==> config.mk <==
export PLATFORM = asap7
export DESIGN_NAME = button_event_gen
export DESIGN_NICKNAME = d
export VERILOG_FILES = /design/src/rtl/button_event_pkg.sv /design/src/rtl/btn_debounce.sv /design/src/rtl/button_event_gen.sv
export SDC_FILE = /design/constraint.sdc
export NUM_CORES = 1
export LEC_CHECK = 0
export BUFFER_PORTS_ARGS = -buffer_cell BUFx2_ASAP7_75t_R
export CAP_MARGIN = 10
export CORE_UTILIZATION = 67
export CORNER = TC
export CTS_CLUSTER_SIZE = 8
export DETAILED_ROUTE_END_ITERATION = 10
export HOLD_SLACK_MARGIN = 3.0
export PLACE_DENSITY = 0.95
export RECOVER_POWER = 50
export SYNTH_ARGS = -nofsm -noshare
export SYNTH_HDL_FRONTEND = slang
export SYNTH_SLANG_ARGS = --single-unit
==> constraint.sdc <==
# times in ps, capacitances in fF
create_clock -name clk -period 564 [get_ports clk]
set_input_delay 84.6 -clock clk [delete_from_list [all_inputs] [get_ports clk]]
set_output_delay 84.6 -clock clk [all_outputs]
set_load 5 [all_outputs]
==> src/rtl/button_event_pkg.sv <==
// Shared types and sizing helpers for the button event generator.
package button_event_pkg;

  typedef enum logic [1:0] {
    IDLE     = 2'd0,
    HOLD     = 2'd1,
    LONG     = 2'd2,
    WAIT_REL = 2'd3
  } state_t;

  localparam int BTN_L = 0;
  localparam int BTN_M = 1;
  localparam int BTN_R = 2;

  // Width that holds every value from 0 up to and including max_val.
  function automatic int cnt_width(input longint unsigned max_val);
    return (max_val < 1) ? 1 : $clog2(max_val + 1);
  endfunction

  function automatic int idx_width(input int n);
    return (n > 1) ? $clog2(n) : 1;
  endfunction

endpackage

==> src/rtl/btn_debounce.sv <==
// One button input path: 2-FF synchronizer followed by a stable-count debouncer.
module btn_debounce
  import button_event_pkg::*;
#(
  parameter int DEBOUNCE_CYC = 500_000
) (
  input  logic clk,
  input  logic rst_n,
  input  logic raw,
  output logic level
);

  localparam int DW = cnt_width(DEBOUNCE_CYC);

  logic [1:0]    sync_q;
  logic [DW-1:0] cnt_q;
  logic          level_q;

  always_ff @(posedge clk) begin
    if (!rst_n) begin
      sync_q <= 2'b00;
    end else begin
      sync_q <= {sync_q[0], raw};
    end
  end

  // Any cycle where the synced level agrees with the accepted level restarts the count.
  always_ff @(posedge clk) begin
    if (!rst_n) begin
      cnt_q   <= '0;
      level_q <= 1'b0;
    end else if (sync_q[1] == level_q) begin
      cnt_q <= '0;
    end else if (cnt_q == DW'(DEBOUNCE_CYC - 1)) begin
      cnt_q   <= '0;
      level_q <= sync_q[1];
    end else begin
      cnt_q <= cnt_q + DW'(1);
    end
  end

  assign level = level_q;

endmodule

==> src/rtl/button_event_gen.sv <==
// Debounces the L/M/R buttons and turns their holds into short, long and repeat pulses.
module button_event_gen
  import button_event_pkg::*;
#(
  parameter int              NBTN         = 3,
  parameter int              DEBOUNCE_CYC = 500_000,
  parameter int              SHORT_CYC    = 2_500_000,
  parameter int              LONG_CYC     = 100_000_000,
  parameter int              REPEAT_CYC   = 25_000_000,
  parameter logic [NBTN-1:0] REPEAT_EN    = 3'b101
) (
  input  logic            clk,
  input  logic            rst_n,
  input  logic [NBTN-1:0] btn_raw,
  output logic [NBTN-1:0] held,
  output logic [NBTN-1:0] short_evt,
  output logic [NBTN-1:0] long_evt,
  output logic [NBTN-1:0] repeat_evt,
  output logic            busy
);

  localparam int HW = cnt_width(LONG_CYC);
  localparam int RW = cnt_width(REPEAT_CYC);
  localparam int OW = idx_width(NBTN);

  logic [NBTN-1:0] held_lvl;

  for (genvar g = 0; g < NBTN; g++) begin : g_deb
    btn_debounce #(
      .DEBOUNCE_CYC(DEBOUNCE_CYC)
    ) u_deb (
      .clk  (clk),
      .rst_n(rst_n),
      .raw  (btn_raw[g]),
      .level(held_lvl[g])
    );
  end

  state_t          state_q, state_d;
  logic [OW-1:0]   owner_q, owner_d;
  logic [HW-1:0]   hold_cnt_q, hold_cnt_d;
  logic [RW-1:0]   rep_cnt_q, rep_cnt_d;
  logic [NBTN-1:0] short_d, long_d, repeat_d;
  logic [NBTN-1:0] owner_mask;
  logic [NBTN-1:0] others;
  logic            owner_held;

  assign owner_mask = NBTN'(1) << owner_q;
  assign others     = held_lvl & ~owner_mask;
  assign owner_held = |(held_lvl & owner_mask);

  // A second button always wins over release or timing, so chords never emit.
  always_comb begin
    state_d    = state_q;
    owner_d    = owner_q;
    hold_cnt_d = hold_cnt_q;
    rep_cnt_d  = rep_cnt_q;
    short_d    = '0;
    long_d     = '0;
    repeat_d   = '0;
    case (state_q)
      IDLE: begin
        if (held_lvl != '0) begin
          if ($onehot(held_lvl)) begin
            state_d    = HOLD;
            hold_cnt_d = '0;
            for (int i = 0; i < NBTN; i++) begin
              if (held_lvl[i]) owner_d = OW'(i);
            end
          end else begin
            state_d = WAIT_REL;
          end
        end
      end
      HOLD: begin
        if (hold_cnt_q != HW'(LONG_CYC)) hold_cnt_d = hold_cnt_q + HW'(1);
        if (others != '0) begin
          state_d = WAIT_REL;
        end else if (!owner_held) begin
          if (hold_cnt_q >= HW'(SHORT_CYC)) short_d = owner_mask;
          state_d = IDLE;
        end else if (hold_cnt_q == HW'(LONG_CYC - 1)) begin
          long_d    = owner_mask;
          rep_cnt_d = '0;
          state_d   = LONG;
        end
      end
      LONG: begin
        if (others != '0) begin
          state_d = WAIT_REL;
        end else if (!owner_held) begin
          state_d = IDLE;
        end else if ((|(REPEAT_EN & owner_mask)) && (rep_cnt_q == RW'(REPEAT_CYC - 1))) begin
          repeat_d  = owner_mask;
          rep_cnt_d = '0;
        end else if (rep_cnt_q != RW'(REPEAT_CYC)) begin
          rep_cnt_d = rep_cnt_q + RW'(1);
        end
      end
      WAIT_REL: begin
        if (held_lvl == '0) state_d = IDLE;
      end
      default: state_d = IDLE;
    endcase
  end

  always_ff @(posedge clk) begin
    if (!rst_n) begin
      state_q    <= IDLE;
      owner_q    <= '0;
      hold_cnt_q <= '0;
      rep_cnt_q  <= '0;
      short_evt  <= '0;
      long_evt   <= '0;
      repeat_evt <= '0;
    end else begin
      state_q    <= state_d;
      owner_q    <= owner_d;
      hold_cnt_q <= hold_cnt_d;
      rep_cnt_q  <= rep_cnt_d;
      short_evt  <= short_d;
      long_evt   <= long_d;
      repeat_evt <= repeat_d;
    end
  end

  assign held = held_lvl;
  assign busy = (state_q != IDLE);

endmodule
== Word-level counts from Yosys, hierarchy flattened ==
Cells that the tools add are included.

* Logic and storage cells: 111
* Register bits after elaboration: 131
* Bits of input ports: 5

* Order comparisons: 1
* Shift operators: 1
* $add $sub $neg: 7
* Reduce and logical (&&, ||, !) cells: 23
* Eq/ne operators: 26
* Mux-type cells: 24
* Bitwise operators: 13

{| class="wikitable"
|+ Operator list
! cell !! number
|-
| $mux W25 || 7
|-
| $mux W27 || 3
|-
| $add A19 B1 Y19 const B || 3
|-
| $eq A19 B19 Y1 const B || 3
|-
| $pmux W27 S2 || 1
|-
| $pmux W25 S2 || 1
|-
| $add A27 B1 Y27 const B || 1
|-
| $eq A27 B27 Y1 const B || 1
|-
| $ge A27 B22 Y1 const B || 1
|-
| $ne A27 B27 Y1 const B || 1
|-
| $add A25 B1 Y25 const B || 1
|-
| $eq A25 B25 Y1 const B || 1
|-
| $ne A25 B25 Y1 const B || 1
|-
| $mux W2 || 11
|-
| $ne A2 B2 Y1 const B || 9
|-
| $reduce_or A3 Y1 || 4
|-
| $not A1 Y1 || 10
|-
| $reduce_or A5 Y1 || 2
|-
| $pmux W2 S4 || 1
|-
| $reduce_and A4 Y1 || 2
|-
| $reduce_and A7 Y1 || 1
|-
| $reduce_or A7 Y1 || 1
|-
| $and A3 B3 Y3 || 2
|-
| $ne A3 B3 Y1 const B || 2
|-
| other kinds (16) || 25
|}

== Logic depth before layout (Yosys ltp) ==
Gate-level depths: netlist of run 1.

* Depth after elaboration: 7
* Depth in mapped cells: 9

== By module ==
A second synthesis of run 1 with hierarchy kept.

* Cell total of the unflattened synthesis: 755
* Area total of the unflattened synthesis: 100.252 µm²

{| class="wikitable"
|+ Modules (own cells, without submodules)
! module !! sequential area each (µm²) !! cells an instance !! area an instance (µm²) !! instances
|-
| button_event_gen || 18.954 || 458 || 56.731 || 1
|-
| btn_debounce || 6.415 || 99 || 14.507 || 3
|}

== Least setup slack after synthesis of run 1 ==
OpenSTA, ideal clock, no wires.

* Kind: reg2reg
* Start point: register hold_cnt_q[3]
* End point: register rep_cnt_q[4]
* Setup slack: 198.5 ps
* Buffers on the path: 1
* Stages on the path, launching flop included: 8
* Data required time: 542.4 ps
* Arrival time: 343.9 ps
* Path through: DFFHQNx1 -> OR5x1 -> OR4x1 -> OR5x1 -> AO211x2 -> BUFx4f -> OR4x1 -> AOI22x1

* Cells in the longest elaborated chain, start to end: 3

{| class="wikitable"
|+ Ends and longest elaborated chain
! what !! RTL line !! RTL
|-
| from (decl) || button_event_gen.sv:41 || <nowiki>logic [HW-1:0] hold_cnt_q, hold_cnt_d;</nowiki>
|-
| from (signal assigned) || button_event_gen.sv:119 || <nowiki>hold_cnt_q <= hold_cnt_d;</nowiki>
|-
| $eq A27 B27 Y1 || button_event_gen.sv:82 || <nowiki>end else if (hold_cnt_q == HW'(LONG_CYC - 1)) begin</nowiki>
|-
| $ne A2 B2 Y1 (no line) || -- ||
|-
| $reduce_and A7 Y1 (no line) || -- ||
|-
| to (signal assigned) || button_event_gen.sv:120 || <nowiki>rep_cnt_q <= rep_cnt_d;</nowiki>
|-
| to (decl) || button_event_gen.sv:42 || <nowiki>logic [RW-1:0] rep_cnt_q, rep_cnt_d;</nowiki>
|}

No other way between the ends.
A chain may end at the register's enable or synchronous reset.

== Final worst setup path of run 1 ==
* Start point: register hold_cnt_q[1]
* End point: register rep_cnt_q[9]

Same word-level chain as after synthesis.

==> reports/metrics.yaml, run 1 <==
setup_path:
  max_stage_delay_ps: 71
  cp.required_ps: 640
  crit_type: "register to register"
  cp-startpoint: "hold_cnt_q[1]"
  cp.depth: 6
  cpMaxStageDelayCell: "DFFHQNx1"
  rr_worst_depth: 6
  cp_max_fo: 25
  reg2reg_from: "hold_cnt_q[1]"
  cp_cell_sequence: "OR5x1 -> OR4x1 -> OR5x1 -> AO211x2 -> AO221x1 -> AO33x2"
  crit_family: "simple AND/OR/NAND/NOR gates"
  startpoint_type: "register"
  crit_buf_inv: 0
  crit_arrival_ps: 481
  r2r-end: "rep_cnt_q[9]"
  critPathCaptureType: "register"
  path_common_cell: "OR5x1"
  crit_path_end: "rep_cnt_q[9]"
  rrSetupSlack_ps: 159
synth:
  ys_async_sr_fraction_pct: 0
  synthTopCellsByCount: "DFFHQNx1 (131), AND3x1 (89), INVx1 (74), NAND2x1 (67), OR3x1 (53)"
  postSynthCellCount: 772
  netlist.area_leader.share_pct: 38.5
  synth_nets: 777
  yosys_warnings: 1
  synth.area.top_cells: "DFFHQNx1 (39%), AND3x1 (7.8%), NAND2x1 (5.9%), OR3x1 (4.7%), OR4x1 (3.7%)"
  ys_seq_area_share_pct: 38.5
  yosysMostFrequentCell: "DFFHQNx1"
  yosysTopAreaCell: "DFFHQNx1"
  ys.flop_type: "DFFHQNx1"
  synth-seq-cells: 131
  syn_area_sq_um: 99.2
  postSynthAreaPerCell_sq_um: 0.128
  ys_types: 38
placed_design:
  dp_hpwl_um: 1200
  place.gp.congestion: 0.557
  port_buffers: 17
hold_path:
  hold_class: "input port to register"
layout:
  final_nets: 779
  n_antenna_cell: 0
  drive_gt1_share_pct: 23.7
  fin_util_pct: 74.0
  syn_to_final_growth_pct: 7.16
routing:
  ant_nets: 0
  vias: 7184
  drt-initial-drc-count: 231
  dr.pass1.iters: 4
  wl_m3_um: 941
  viasPerCell: 8.22
  route.m4.wl_um: 202
  wirelength_m2_um: 610
  routed_wl_um: 1780
  wl_per_cell_um: 2.04
  drc: 0
timing:
  worstMarginPinSlew_ps: 156
  relSlewSlack_pct: 51.1
  rsz0062_at_grt: "false"
  clock_skew_ps: 6.17
  fin_crit_sh_pct: 71.7
  hold_viol: 0
  fmax_mhz: 2470
  holdWs_ps: 19.3
  tns_ps: 0
  drv_slew: 0
  finalCriticalPeriod_ps: 405
  setup_viol: 0
cts:
  htree_levels: 4
  clock_sinks: 131
  cts_setup_buffers: 0
  tritoncts: "built"
  clk_latency_ps: 84
  cts_resized: 0
  clockBufferDepth: 2
  numCtsBuffers: 17
  cts_root_buf: "BUFx4"
  cts_hold_buffers: 0
  clkTransAtPathRegs_ps: 15
grt:
  grt_pass1_wl_um: 2900
  grt_max_degree: 46
  grt_pass1_vias: 6487
  grt_util_all_layers_pct: 11.0
  grt-ovfl-total: 0
power_and_ir_drop:
  total_power_w: 0.000667
  p_per_area_nw_per_um2: 6280
  leakagePower_nw: 96.7
  ir_drop_v: 0.00268
floorplan:
  die_w_um: 14.2
  row_count: 44
  io_pins: 18
  start_util_pct: 69.0
  core_area_sq_um: 144
  dieArea_sq_um: 201
  die_y_um: 14.2
job:
  cap_violations: 0
outcome:
  status: "finished clean"
per-stage QoR:
step | instance area, sq um | instances | setup WS (ps)
finish | 106 | 874 | 159
global route | 106 | 874 | 155
CTS | 106 | 874 | 167
detailed placement | 100 | 843 | 171
global placement | 100 | 843 | 178
floorplan | 99.2 | 772 | 199
worst min-delay path by stage:
stage	from	end	slack [ps]	depth (start not counted)
final	btn_raw[2]	g_deb[2].u_deb.sync_q[0]	19	2
after global routing	btn_raw[2]	g_deb[2].u_deb.sync_q[0]	14	2
after CTS	btn_raw[2]	g_deb[2].u_deb.sync_q[0]	18	2
after detailed placement	g_deb[0].u_deb.sync_q[0]	g_deb[0].u_deb.sync_q[1]	49	1
after global placement	g_deb[1].u_deb.sync_q[0]	g_deb[1].u_deb.sync_q[1]	49	1
after floorplan	g_deb[0].u_deb.sync_q[0]	g_deb[0].u_deb.sync_q[1]	49	1
area by class of cell:
class	instances	area, sq um
Fill cell	601	37.4
Clock buffer	24	5.28
Tap cell	88	2.57
Inverter	74	3.24
Clock inverter	7	0.642
Timing Repair Buffer	19	1.39
Multi-Input combinational cell	530	54.9
Sequential cell	131	38.2
Tie cell	1	0.0437
sequential cells by signal, indices dropped and copies added (netlist names):
register            cells
g_deb.u_deb.cnt_q      57
hold_cnt_q             27
rep_cnt_q              25
g_deb.u_deb.sync_q      6
g_deb.u_deb.level       3
long_evt                3
repeat_evt              3
short_evt               3
owner_q                 2
state_q                 2
cells by family (layout without fill, tap and decap cells):
logic type / count (synthesis) / in the layout / share of synthesized area (%)
xor gates and xnor gates: 20 / 20 / 3.23
DFF: 131 / 131 / 38.5
other: 1 / 1 / 0.0441
buffers and inverters: 110 / 124 / 6.06
AOI/OAI and AO/OA: 108 / 108 / 14.4
and+or+nand+nor: 402 / 402 / 37.7
metal layers:
| layer | global-route usage (%) | vias up | part of all wire [%] |
|---|---|---|---|
| M2 | 23.7 | 3859 | 34 |
| M6 | 0 | 0 | 0 |
| M7 | 0 | - | 0 |
| M5 | 2.69 | 0 | 1.4 |
| M4 | 3.12 | 43 | 11 |
| M3 | 23.6 | 497 | 53 |
| M1 | - | 2785 | - |
power by group:
part	switching [W]	total, W	internal (W)
clock	0.000117	0.000320	0.000203
combinational	0.0000399	0.0000618	0.0000219
sequential	0.00000505	0.000285	0.000280
cells in the final DEF (no fill, tap or decap), types with 10 or more instances in the layout:
cell / count
AND2x2: 35
AND3x1: 89
AND4x1: 21
AO21x1: 12
AO221x1: 10
AOI21x1: 11
BUFx10: 18
BUFx2: 20
DFFHQNx1: 131
INVx1: 74
NAND2x1: 67
NOR2x1: 25
OA21x2: 18
OAI21x1: 13
OR2x2: 35
OR3x1: 53
OR4x1: 36
OR5x1: 27
XOR2x2: 12
Note: power is estimated with default switching activity, not from simulation.
==> run 2: changes to the inputs <==
--- a/config.mk
+++ b/config.mk
@@ -7,12 +7,12 @@
 export LEC_CHECK = 0
 export BUFFER_PORTS_ARGS = -buffer_cell BUFx2_ASAP7_75t_R
 export CAP_MARGIN = 10
-export CORE_UTILIZATION = 67
+export CORE_UTILIZATION = 63
 export CORNER = TC
 export CTS_CLUSTER_SIZE = 8
 export DETAILED_ROUTE_END_ITERATION = 10
 export HOLD_SLACK_MARGIN = 3.0
-export PLACE_DENSITY = 0.95
+export PLACE_DENSITY = 0.9
 export RECOVER_POWER = 50
 export SYNTH_ARGS = -nofsm -noshare
 export SYNTH_HDL_FRONTEND = slang
==> constraint.sdc (replaced) <==
# times in ps, capacitances in fF
create_clock -name clk -period 400 [get_ports clk]
set_input_delay 60 -clock clk [delete_from_list [all_inputs] [get_ports clk]]
set_output_delay 60 -clock clk [all_outputs]
set_load 5 [all_outputs]
==> reports/metrics.yaml, run 2 (same netlist as run 1, synthesis figures left out) <==
grt:
  grt_max_degree: 26
  grt_pass1_vias: 6607
  grt-ovfl-total: 0
  grt_util_all_layers_pct: 10.4
  grt_pass1_wl_um: 2950
layout:
  largestRegisters: "g_deb.u_deb.cnt_q (57), hold_cnt_q (27), rep_cnt_q (25)"
  seq_area_sq_um: 38.2
  syn_to_final_growth_pct: 9.97
  final_nets: 804
  layout_commonest_cell: "DFFHQNx1"
  final_cell_area_sq_um: 109
  n_antenna_cell: 0
  multi_input_area_sq_um: 54.9
  largest_register_ffs: 57
  top_register: "g_deb.u_deb.cnt_q"
  drive_gt1_share_pct: 26.1
  layout_common_cells: "DFFHQNx1 (131), AND3x1 (89), INVx1 (74)"
  fillers: 714
routing:
  viasPerCell: 7.98
  wl_per_cell_um: 1.99
  vias: 7210
  drc: 0
  drt-initial-drc-count: 199
  wirelength_m2_um: 632
  wl_m3_um: 924
  route.m4.wl_um: 208
  routed_wl_um: 1800
  ant_nets: 0
  dr.pass1.iters: 4
timing:
  rsz0062_at_grt: "false"
  clock_skew_ps: 6.51
  drv_slew: 0
  tns_ps: 0
  fin_crit_sh_pct: 95.3
  finalCriticalPeriod_ps: 381
  worstMarginPinSlew_ps: 128
  hold_viol: 0
  setup_viol: 0
  relSlewSlack_pct: 60.0
  fmax_mhz: 2620
cts:
  clockBufferDepth: 2
  htree_levels: 4
  cts_root_buf: "BUFx4"
  tritoncts: "built"
  cts_resized: 0
  clock_sinks: 131
  clkTransAtPathRegs_ps: 16
  numCtsBuffers: 17
  clk_latency_ps: 84
floorplan:
  row_count: 46
  io_pins: 18
  die_w_um: 14.5
  die_y_um: 14.5
  start_util_pct: 64.0
  dieArea_sq_um: 212
  core_area_sq_um: 155
setup_path:
  cp_max_fo: 25
  critPathCaptureType: "register"
  crit_type: "register to register"
  startpoint_type: "register"
  cpMaxStageDelayCell: "DFFHQNx1"
  crit_family: "simple AND/OR/NAND/NOR gates"
  max_stage_delay_ps: 64
  cp-startpoint: "hold_cnt_q[4]"
  crit_arrival_ps: 457
  path_common_cell: "OR5x1"
  reg2reg_from: "hold_cnt_q[4]"
  cp.required_ps: 476
  cp_cell_sequence: "OR5x1 -> OR4x1 -> OR5x1 -> AO211x2 -> AO221x1 -> AO33x2"
  crit_buf_inv: 0
hold_path:
  hold_class: "input port to register"
  min_from: "btn_raw[2]"
job:
  cap_violations: 0
outcome:
  status: "finished clean"
power_and_ir_drop:
  ir_drop_v: 0.00326
  leakagePower_nw: 100
  p_per_area_nw_per_um2: 8510
placed_design:
  dp_hpwl_um: 1250
  post_dp_cell_area_sq_um: 102
  port_buffers: 17
  place.gp.congestion: 0.575
run 2: where the power goes:
group / leakage, nW / switching, W / internal [W]
Combinational: 63.5 / 0.0000629 / 0.0000372
Sequential: 28.7 / 0.00000222 / 0.000394
Clock: 8.23 / 0.000183 / 0.000249
run 2: metrics by stage:
step	cells	setup slack, ps	total power [W]	util, %	hold slack [ps]
after floorplan	772	34.5	0.000492	-	48.9
after global placement	869	32.1	0.000506	66.1	48.8
after detailed placement	869	27.9	0.000507	66.1	50.4
after CTS	904	23.9	0.000929	70.5	9.92
after global routing	904	14.1	0.000946	70.4	8.32
final	904	18.9	0.000928	70.4	12.9
run 2: worst paths after layout:
kind	endpoint	slack (ps)	cells after the start
worst min register to register	g_deb[2].u_deb.sync_q[1]	46	1
worst max register to register	rep_cnt_q[9]	19	6
worst max-delay path	rep_cnt_q[9]	19	6
worst min-delay path	g_deb[2].u_deb.sync_q[0]	13	3
run 2: what timing repair did:
action / in CTS / in global routing
endpoints found under the hold margin: 3 / 0
hold buffers: 3 / 0
setup buffers: 0 / 0
run 2: cell type report:
class	count	area share (%)
clock inverters	12	1.96
clock buffers	20	4.00
flip-flops and latches	131	35.0
repair buffers	44	3.18
well taps	92	2.46
multi-input cells	530	50.4
inverters	74	2.97
tie cells	1	0.0401
run 2: routing by layer:
metal	track usage, %	share of wire (%)
M2	23.1	35
M4	2.89	12
M6	0	0
M3	22.1	51
M7	0	0
M5	2.23	1.7
run 2: worst register-to-register path: cells and delay by family, from the launching register on:
kind / cells / stage delay, ps
simple gates: 3 / 158
compound gates: 3 / 154
flops: 1 / 64
